$ cat src/rtl/mem_port_arbiter.sv
// mem_port_arbiter: shares one memory port between fetch and data stages.
// Define ARB_RR_EN for round-robin arbitration; default is data-first.
module mem_port_arbiter #(
    parameter int AW      = 32,
    parameter int DW      = 32,
    parameter int MEM_LAT = 1
) (
    input  logic          clk,
    input  logic          reset,
    input  logic          if_req,
    input  logic [AW-1:0] if_addr,
    output logic [DW-1:0] if_rdata,
    output logic          if_done,
    input  logic          d_req,
    input  logic          d_wr,
    input  logic [AW-1:0] d_addr,
    input  logic [DW-1:0] d_wdata,
    output logic [DW-1:0] d_rdata,
    output logic          d_done,
    output logic          mem_en,
    output logic          mem_rd,
    output logic          mem_wr,
    output logic [AW-1:0] mem_addr,
    output logic [DW-1:0] mem_wdata,
    input  logic [DW-1:0] mem_rdata,
    output logic          busy,
    output logic          owner
);

    typedef enum logic [2:0] {
        S_IDLE,
        S_ISSUE,
        S_WAIT,
        S_CAPTURE,
        S_DONE
    } state_t;

    localparam logic [3:0] LAT_M1 = 4'(MEM_LAT - 1);

    state_t        r_state;
    state_t        w_next;
    logic [3:0]    r_cnt;
    logic          r_owner;
    logic          r_wr;
    logic [AW-1:0] r_addr;
    logic [DW-1:0] r_wdata;
    logic [DW-1:0] r_if_rdata;
    logic [DW-1:0] r_d_rdata;
    logic          r_if_done;
    logic          r_d_done;
    logic          w_any_req;
    logic          w_grant_d;

    assign w_any_req = if_req | d_req;

`ifdef ARB_RR_EN
    logic r_last;

    // Grant data unless fetch also asks and data was granted last.
    always_comb begin
        w_grant_d = d_req & (~if_req | ~r_last);
    end

    // Remember who won the most recent grant.
    always_ff @(posedge clk or negedge reset) begin
        if (!reset) begin
            r_last <= 1'b0;
        end else if (r_state == S_IDLE && w_any_req) begin
            r_last <= w_grant_d;
        end
    end
`else
    // Data requests always beat fetch.
    always_comb begin
        w_grant_d = d_req;
    end
`endif

    // State register.
    always_ff @(posedge clk or negedge reset) begin
        if (!reset) begin
            r_state <= S_IDLE;
        end else begin
            r_state <= w_next;
        end
    end

    // Next-state logic.
    always_comb begin
        w_next = r_state;
        unique case (r_state)
            S_IDLE: begin
                if (w_any_req) w_next = S_ISSUE;
            end
            S_ISSUE: begin
                if (MEM_LAT == 1) w_next = S_CAPTURE;
                else              w_next = S_WAIT;
            end
            S_WAIT: begin
                if (r_cnt == 4'd1) w_next = S_CAPTURE;
            end
            S_CAPTURE: w_next = S_DONE;
            S_DONE:    w_next = S_IDLE;
            default:   w_next = S_IDLE;
        endcase
    end

    // Request latch, latency counter, read capture and done pulses.
    always_ff @(posedge clk or negedge reset) begin
        if (!reset) begin
            r_cnt      <= 4'd0;
            r_owner    <= 1'b0;
            r_wr       <= 1'b0;
            r_addr     <= '0;
            r_wdata    <= '0;
            r_if_rdata <= '0;
            r_d_rdata  <= '0;
            r_if_done  <= 1'b0;
            r_d_done   <= 1'b0;
        end else begin
            if (r_state == S_IDLE && w_any_req) begin
                r_owner <= w_grant_d;
                r_wr    <= w_grant_d & d_wr;
                r_addr  <= w_grant_d ? d_addr : if_addr;
                r_wdata <= d_wdata;
            end
            if (r_state == S_ISSUE) begin
                r_cnt <= LAT_M1;
            end else if (r_state == S_WAIT) begin
                r_cnt <= r_cnt - 4'd1;
            end
            if (r_state == S_CAPTURE && !r_wr) begin
                if (r_owner) r_d_rdata  <= mem_rdata;
                else         r_if_rdata <= mem_rdata;
            end
            r_if_done <= (r_state == S_CAPTURE) & ~r_owner;
            r_d_done  <= (r_state == S_CAPTURE) & r_owner;
        end
    end

    assign mem_en    = (r_state == S_ISSUE);
    assign mem_rd    = mem_en & ~r_wr;
    assign mem_wr    = mem_en & r_wr;
    assign mem_addr  = r_addr;
    assign mem_wdata = r_wdata;
    assign if_rdata  = r_if_rdata;
    assign d_rdata   = r_d_rdata;
    assign if_done   = r_if_done;
    assign d_done    = r_d_done;
    assign busy      = (r_state != S_IDLE);
    assign owner     = r_owner;

endmodule

$ cat config.mk
export PLATFORM = ihp-sg13g2
export DESIGN_NAME = mem_port_arbiter
export DESIGN_NICKNAME = d
export VERILOG_FILES = /design/src/rtl/mem_port_arbiter.sv
export SDC_FILE = /design/constraint.sdc
export NUM_CORES = 1
export LEC_CHECK = 0
export BUFFER_PORTS_ARGS = -buffer_cell sg13g2_buf_2
export CORE_MARGIN = 20
export CORE_UTILIZATION = 49
export DETAILED_ROUTE_END_ITERATION = 7
export PLACE_DENSITY = 0.82
export SYNTH_ARGS = -nofsm -noshare
export SYNTH_HDL_FRONTEND = slang
export SYNTH_SLANG_ARGS = --single-unit
$ cat constraint.sdc
create_clock -name clk -period 1.6 [get_ports clk]
set_input_delay 0.16 -clock clk [delete_from_list [all_inputs] [get_ports clk]]
set_output_delay 0.16 -clock clk [all_outputs]
set_load 0.05 [all_outputs]
== Word level (Yosys, flattened, before mapping) ==
Index checks and enable logic that the tools add are counted.

* Bits in registers: 139
* Latch bits: 0
* Bits in writable memories: 0
* ROM bits: 0
* Input port bits: 133
* Output and inout bits: 135
* Word-level logic and storage cells: 40
* Memories: 0

* Add/subtract/negate cells: 1
* Multiply operators: 0
* Divide/modulo/power cells: 0
* Magnitude comparators: 0
* Eq/ne operators: 6
* Shift-type cells: 0
* Mux-type cells: 6
* Bitwise operators: 8
* Reductions and logical operators: 9

{| class="wikitable"
|+ Operators with widths
! kind !! number
|-
| $mux 32 || 1
|-
| $pmux 3 s4 || 1
|-
| $mux 4 || 2
|-
| $eq 3x2->1 const B || 2
|-
| $mux 3 || 2
|-
| $reduce_and 2->1 || 3
|-
| $and 1x1->1 || 5
|-
| $eq 4x1->1 const B || 1
|-
| $ne 2x2->1 const B || 2
|-
| $sub 4x1->4 const B || 1
|-
| $eq 3x1->1 const B || 1
|-
| $logic_not 3->1 || 1
|-
| $reduce_bool 3->1 || 1
|-
| $logic_and 1x1->1 || 2
|-
| $not 1->1 || 2
|-
| $reduce_bool 2->1 || 1
|-
| $logic_not 1->1 || 1
|-
| $or 1x1->1 || 1
|}

== Longest topological paths before layout ==
Gate-level depths: netlist (run 1).

* Word-level depth: 3
* Gate-level depth with buffers: 6
* Mapped depth without buffers: 3

== Worst setup path after synthesis (run 1) ==
OpenSTA, ideal clock, no wires.

* Path kind: reg-to-output
* Start point: reg r_state[0]
* End point: out mem_rd
* Arrival time: 1.436 ns
* Setup slack: 0.004 ns
* Stages on the path, launching flop included: 5
* Path through: dfrbpq_1 > buf_1 > inv_1 > nor3_1 > nor2b_1

* Word-level cells in the longest chain between the ends: 2

{| class="wikitable"
|+ RTL lines
! element !! line !! source
|-
| start: declaration || 40 || <nowiki>state_t r_state;</nowiki>
|-
| start signal: assignment || 84 || <nowiki>r_state <= w_next;</nowiki>
|-
| $eq 3x1->1 || 141 || <nowiki>assign mem_en = (r_state == S_ISSUE);</nowiki>
|-
| net mem_en || 20 || <nowiki>output logic mem_en,</nowiki>
|-
| $and 1x1->1 || 142 || <nowiki>assign mem_rd = mem_en & ~r_wr;</nowiki>
|-
| end: declaration || 21 || <nowiki>output logic mem_rd,</nowiki>
|}

The timed path passes the listed nets, and every way through them passes these cells.

== Worst setup path after layout (run 1) ==
* Start point: reg r_state[0]
* End point: reg r_d_rdata[16], in the netlist d_rdata[16]

* Word-level cells in the longest chain between the ends: 3

{| class="wikitable"
|+ RTL lines
! element !! line !! source
|-
| $eq 3x2->1 || 132 || <nowiki>if (r_state == S_CAPTURE && !r_wr) begin</nowiki>
|-
| $logic_and 1x1->1 || 132 ||
|-
| $reduce_and 2->1 (no line) || -- ||
|-
| end signal: assignment || 133 || <nowiki>if (r_owner) r_d_rdata <= mem_rdata;</nowiki>
|-
| end: declaration || 48 || <nowiki>logic [DW-1:0] r_d_rdata;</nowiki>
|}

Every way passes these cells.
A chain may end at the register's enable or synchronous reset.

==> results.txt, run 1 <==
The run finished, with violations left. The checks that failed: max-fanout violations. The total routing usage reported by global routing came out at 0.105. The portion of total power attributed to combinational logic came out at 0.359. The number of antenna diodes came out at 0. Summed over all layers, the global routing overflow is 0. The number of warnings reported in the yosys synthesis log came out at 1. The worst-case IR drop observed on VDD is 0.0278 V. Counting along the longest clock path gives a buffer depth of 3. The source-to-sink clock delay at the later pin of the worst-skew pair is between 0.3 and 0.4 ns. The synthesis-to-finish area growth is 48.3%. Traced cell by cell, the critical path runs through nand3b_1, nor3_2, buf_2, mux2_1.

The share of layout cells above drive strength 1 came out at 0.419. The vertical extent of the die came out at 187 um. The number of buffers created by CTS came out at 49. For this run, the leading register cell type out of synthesis is sg13g2_dfrbpq_1. The initial antenna violation count came out at 0. The part of the cycle the worst path needs came out at 0.842. The number of nets with antenna violations after detailed routing is 0. The achievable frequency came out at 742 MHz.

The worst slew margin relative to its limit is 0.877. The max-fanout violation count came out at 1. After synthesis, the most frequently instantiated cells are 160 x sg13g2_mux2_1, 139 x sg13g2_dfrbpq_1, 7 x sg13g2_buf_8, 7 x sg13g2_inv_1, 7 x sg13g2_o21ai_1. The number of instances in the placed design came out at 672.

The final design utilization came out at 0.744. The effective utilization at floorplan is 0.502. On the worst path, the slowest cell contributes a delay of 0.31 ns. The sort of element at the end of the critical path is a flop. Data on the critical path is required at its endpoint by roughly 1.8 ns. The first global-routing pass estimated 39700 um of wire. The total half-perimeter wirelength after legalization and detailed placement came out at 19900 um. Internal power comes to 12.6 mW. By area the synthesized netlist is led by sg13g2_dfrbpq_1 65%, sg13g2_mux2_1 28%, sg13g2_buf_8 1.6%.

The sequential cell fraction of total power came out at 0.415. The routed design uses roughly 300 um of Metal4 wire. The die outline width is ~190 um.

The max-cap violation count is 0. The power per standard cell area is between 1000 and 1500 nW/um^2. The biggest area contributor in the post-synthesis netlist is sg13g2_dfrbpq_1. The number of hold violations in the final report is 0. The floorplan step defined a die boundary enclosing 34900 sq um. In this run the worst path has a maximum fanout of 8.

The root buffer cell chosen for the clock tree is sg13g2_buf_8. The part of the Yosys area used for sequential elements came out at 0.646. Across all register-to-register paths, the minimum setup slack is ~0.25 ns. After clock tree synthesis, the clock-pin slew on the worst setup and hold paths is 0.03 ns. The worst setup path is launched from a flop. In the final routing, the length of wire on Metal2 measures 14400 um.

The number of global-route vias before repair came out at 5040. The DRC violation count after routing is 0. The final layout contains 918 nets. The clock net in this run drives a total of 139 sinks. The cell with the biggest individual delay on the critical path is sg13g2_nor3_2. The maximum number of pins on one net before global-route repair is 17.

Setup repair after global routing left no endpoint under its margin. The reported net switching power is between 6 and 7 mW. The synthesized netlist net count is ~500. Before antenna repair, the detailed router went through 4 iterations. The aggregate negative setup slack came out at 0 ns. By startpoint and endpoint, the worst setup path is classified as reg -> reg.

In the post-synthesis netlist, the cell with the most instances is sg13g2_mux2_1. The switching part of the total power came out at 0.328. The path class of the tightest hold or removal check is in -> reg.

Together, buffers and inverters on the worst path number 1. The routability congestion estimate is around 0.65. Using the TritonRoute via totals, the vias-per-cell ratio works out to 5.63. The average footprint of a synthesized cell came out at about 28 sq um. The routed wire length is approximately 28000 um.

The number of instances in the synthesized netlist is 371. The synthesized netlist occupies a cell area of 10500 sq um. The core footprint is 21000 sq um.

The final clock skew came out at 0.00748 ns. The final setup violation count came out at 0. The routed length on Metal3 is 12900 um.

The count of cells in the finished layout, fillers not included, comes to 794. The H-tree depth reported by CTS came out at 5. The post-detailed-route wirelength per cell came out at 34.8 um. The number of pins with negative max-slew slack in the final report came out at 0. In this run the post-CTS setup repair buffer count came out at 0. Among cell families on the critical path, the largest total delay comes from simple AND/OR/NAND/NOR gates.

The count of buffers from port buffering is 267. The pin slew with the least headroom to its limit is ~0.31 ns. For the worst setup path, the data arrival time is 1.59 ns. The number of vias after detailed routing is roughly 4.5k. The share of total power dissipated in the clock network is 0.226.

The detailed router's first-iteration violation count is 202. The leakage power of the design came out at between 500 and 600 nW. Synthesis instantiated 23 different standard cells from the library. During tapcell insertion the tool placed 0 well taps. The top cell type's share of synthesized area came out at 0.646.

The top-level I/O count is 268. The register bit total from synthesis is 139. The TritonCTS clock tree is done. The floorplan row count is 38.

The post-layout minimum cycle time came out at between 1 and 1.5 ns.
-- cells by family (layout without fill, tap and decap cells) --
group / count (synthesis) / count (layout) / synth area share
DFF: 139 / 139 / 0.646
and+or+nand+nor: 25 / 25 / 0.0236
AOI/OAI and AO/OA: 16 / 16 / 0.0157
buffers and inverters: 30 / 453 / 0.0385
muxes: 160 / 160 / 0.275
xor gates and xnor gates: 1 / 1 / 0.00138
-- flip-flops by register name (all words and copies together), names as in the netlist --
name       count
d_rdata       32
if_done        1
mem_addr      32
r_cnt          4
if_rdata      32
owner          1
r_state        3
mem_wdata     32
r_wr           1
d_done         1
-- metal layers --
| layer | share of wire | vias up | GRT usage |
|---|---|---|---|
| Metal2 | 0.52 | 2148 | 0.254 |
| Metal1 | - | 2275 | - |
| Metal4 | 0.011 | 2 | 0 |
| Metal5 | 0 | - | 0 |
| Metal3 | 0.47 | 44 | 0.174 |
-- worst register-to-register path, stage delays in order, from the launching register on --
cell and delay [ns]:
sg13g2_dfrbpq_1 0.24, sg13g2_nand3b_1 0.25, sg13g2_nor3_2 0.31, sg13g2_buf_2 0.23
sg13g2_mux2_1 0.20
-- power groups by stage --
stage | combinational, mW | clock (mW) | sequential (mW)
final | 6.73 | 4.24 | 7.79
after global placement | 6.50 | 0 | 7.75
after global routing | 7.02 | 4.43 | 7.93
after floorplan | 2.16 | 0 | 10.3
after CTS | 6.71 | 4.26 | 7.79
after detailed placement | 6.61 | 0 | 7.79
-- repair_timing --
action | 4_1_cts | 5_1_grt
hold buffers | 61 | 1
endpoints found under the hold margin | 81 | 1
gates resized for setup | 0 | 0
setup endpoints to repair | 0 | 0
-- metrics by stage --
step                      power (mW)  hold WS [ns]  setup WS, ns  instance area [sq um]
after global placement          14.3         0.301         0.379                  13100
after global routing            19.4       0.00703         0.156                  15600
after CTS                       18.8       0.00113         0.250                  15600
after floorplan                 12.4         0.257       0.00354                  10500
after detailed placement        14.4         0.290         0.279                  13100
final                           18.8        0.0162         0.252                  15600
-- final timing paths --
| check | start | end | cells past startpoint |
|---|---|---|---|
| setup / recovery | r_state[0] | d_rdata[16] | 4 |
| hold / removal | mem_rdata[16] | if_rdata[16] | 2 |
| setup reg to reg | r_state[0] | d_rdata[16] | 4 |
| hold reg to reg | owner | if_done | 1 |
| max in group asynchronous | reset | if_rdata[15] | 4 |
| min in group asynchronous | reset | if_rdata[13] | 2 |
-- cell type report --
class,instances,area (sq um)
Sequential cell,139,6810
Timing Repair Buffer,386,3900
Inverter,7,38.1
Multi-Input combinational cell,202,3330
Clock inverter,11,59.9
Fill cell,758,5390
Clock buffer,49,1500
-- cells in the final DEF, fill, tap and decap left out, types with 2 or more instances in the layout --
master / n
sg13g2_dlygate4sd3_1: 62
sg13g2_a21o_1: 5
sg13g2_inv_1: 18
sg13g2_buf_4: 4
sg13g2_mux2_1: 160
sg13g2_nand3_1: 3
sg13g2_dfrbpq_1: 139
sg13g2_nor4_1: 2
sg13g2_nor3_1: 3
sg13g2_nor2b_1: 2
sg13g2_buf_8: 33
sg13g2_o21ai_1: 7
sg13g2_buf_2: 277
sg13g2_nor3_2: 3
sg13g2_buf_16: 16
sg13g2_a21oi_1: 3
sg13g2_buf_1: 43
sg13g2_nand3b_1: 2
sg13g2_nor2_1: 6
sg13g2_nand2_1: 2
Power figures use the tool's default switching activity.
==> run 2: changes to the inputs <==
==> constraint.sdc (replaced) <==
create_clock -name clk -period 1.35 [get_ports clk]
set_input_delay 0.135 -clock clk [delete_from_list [all_inputs] [get_ports clk]]
set_output_delay 0.135 -clock clk [all_outputs]
set_load 0.05 [all_outputs]
==> results.txt, run 2 (same netlist as run 1, synthesis figures left out) <==
The run finished, with violations left. The checks that failed: max-fanout violations. From synthesis to final layout, the design area changed by 50.1%. The final instance area came out at between 15000 and 20000 sq um. In this run the power spent charging and discharging nets is 7.45 mW. The maximum buffer depth of the clock tree came out at 3. The aggregate negative setup slack came out at 0 ns. The part of the cycle the worst path needs came out at 0.936.

The core region is 21000 sq um. Data on the critical path is required at its endpoint by 1.58 ns. The cell sitting at the root of the clock tree is a sg13g2_buf_8. The final layout contains routed wiring with a total length of 28400 um.

The final setup violation count came out at 0. The count of buffers from port buffering came out at 267. The leakage power of the design came out at 506 nW. The worst slew margin relative to its limit came out at 0.887.

The post-layout minimum cycle time came out at 1.26 ns. Across the run, the number of max-cap violations was 0. The post-detailed-route wirelength per cell came out at ~35 um. The initial antenna violation count came to 0. The final clock skew came out at around 0.012 ns.

The max-fanout violation count was 1. Clock-pin slew was measured on the worst setup and hold paths at 0.03 ns. Power comes to 22.5 mW.

In this run, placement finished with an instance count of roughly 680. The achievable frequency is 791 MHz. For this configuration, the core starts out at a cell density of 0.502. The DRC violation count after routing is 0. Setup slack on the critical path of the routed design comes to 0.0865 ns. The final-stage net count is ~930. The tap cell count is 0. The worst-case setup slack after placement came out at -0.156 ns. The number of global-route vias before repair came out at 5147. Once placement finished, the instance area stood at 13200 sq um. The number of hold violations in the final report came to 0. The share of layout cells above drive strength 1 is 0.424. The number of buffers created by CTS is 49. Setup repair after global routing left no endpoint under its margin.

The number of antenna diodes came out at 0. After global routing the overflow that remains totals 0. At the worst endpoint, the arrival time is 1.50 ns.

The die covers 34900 sq um. The maximum number of pins on one net before global-route repair came out at 17. Of the total power, registers draw 0.413. The total routing usage reported by global routing came out at 0.106.

Once detailed placement completed, the half-perimeter wirelength came to 20100 um. The die is 187 um tall. Of all nets on the critical path, the largest fanout is 5. The library cells used most frequently in the layout, excluding fill and tap cells, are 281 x sg13g2_buf_2, 160 x sg13g2_mux2_1, 139 x sg13g2_dfrbpq_1, 66 x sg13g2_dlygate4sd3_1, 43 x sg13g2_buf_1. The setup path with the least slack is of type reg -> reg. In the detailed route, the total length drawn on Metal3 is 13400 um. The switching part of the total power came out at 0.331. Across the VDD grid, the largest voltage drop is about 0.014 V. The number of vias after detailed routing came out at between 4k and 5k. STA classifies the critical path startpoint as a flop. The library cell used most frequently in the layout, excluding fill and tap cells, is sg13g2_buf_2.

The congestion estimate from routability-driven global placement came to about 0.64. The first global-routing pass estimated 40300 um of wire. The final hold slack is 0.0340 ns. The number of clock sinks is between 100 and 150.

For this block, the initial DRC count from the detailed router was 193. The worst setup path is captured at a flop. The top-level I/O count came out at 268.

The vias per cell came out at 5.74. The power share of the clock group is 0.224. The die outline width is 187 um. The wire length on Metal4 is ~470 um.

The floorplan row count came out at 38. At the pin with the least slew margin, the transition time is between 0.2 and 0.3 ns. The number of pins with negative max-slew slack in the final report came to 0. TritonCTS built the clock tree. Measured on the finished design, the core utilization comes to 0.753.

In the final routing, the length of wire on Metal2 measures 14500 um. In this run the worst hold path is classified as in -> reg. Of the total power, combinational logic draws 0.363. Internal power comes to 15.1 mW.

In this run the power density over the cells is 1420 nW/um^2. The final cell count without fillers is 805. Before antenna repair, the detailed router went through 4 iterations. The H-tree depth reported by CTS is 5.

The number of nets with antenna violations after detailed routing came out at 0. Clock latency on the worst-skew pair, taken at its later pin, is 0.37 ns.
## run 2: timing repair
item	4_1_cts	5_1_grt
gates cloned	0	0
hold buffers	65	1
setup buffers	2	0
endpoints found under the hold margin	96	1
setup endpoints to repair	8	18
pin swaps	2	1
gates resized for setup	0	4
## run 2: final cells by class
cell class | count | area [sq um]
inverters | 7 | 38.1
flip-flops and latches | 139 | 6810
fillers | 731 | 5190
repair buffers | 397 | 4090
multi-input cells | 202 | 3340
clock inverters | 11 | 59.9
clock buffers | 49 | 1500
## run 2: worst max-delay path, cell delays in order (launching register included)
cell	delay, ns
sg13g2_dfrbpq_1	0.22
sg13g2_nand3b_1	0.14
sg13g2_nor3_2	0.21
sg13g2_buf_2	0.18
sg13g2_buf_2	0.15
sg13g2_mux2_1	0.22
## run 2: final timing paths
check,start,endpoint,slack (ns),cells past startpoint
setup / recovery,r_state[0],d_rdata[22],0.09,5
hold / removal,d_req,owner,0.03,2
setup reg to reg,r_state[0],d_rdata[22],0.09,5
hold reg to reg,mem_addr[8],mem_addr[8],0.32,1
max in group asynchronous,reset,mem_wdata[22],0.80,3
min in group asynchronous,reset,mem_addr[13],0.04,1
## run 2: per-layer routing
metal	vias up	GRT usage	share of wire
Metal5	-	0	0.00021
Metal4	2	0.000913	0.017
Metal3	89	0.178	0.47
Metal2	2232	0.255	0.51
Metal1	2298	-	-
## run 2: power by group through the flow
stage	Clock [mW]	Combinational [mW]	Sequential (mW)
2_1_floorplan	0	2.57	12.2
3_3_place_gp	0	7.81	9.21
3_5_place_dp	0	7.96	9.24
4_1_cts	5.02	8.10	9.25
5_1_grt	5.26	8.51	9.46
6_report	5.04	8.17	9.29
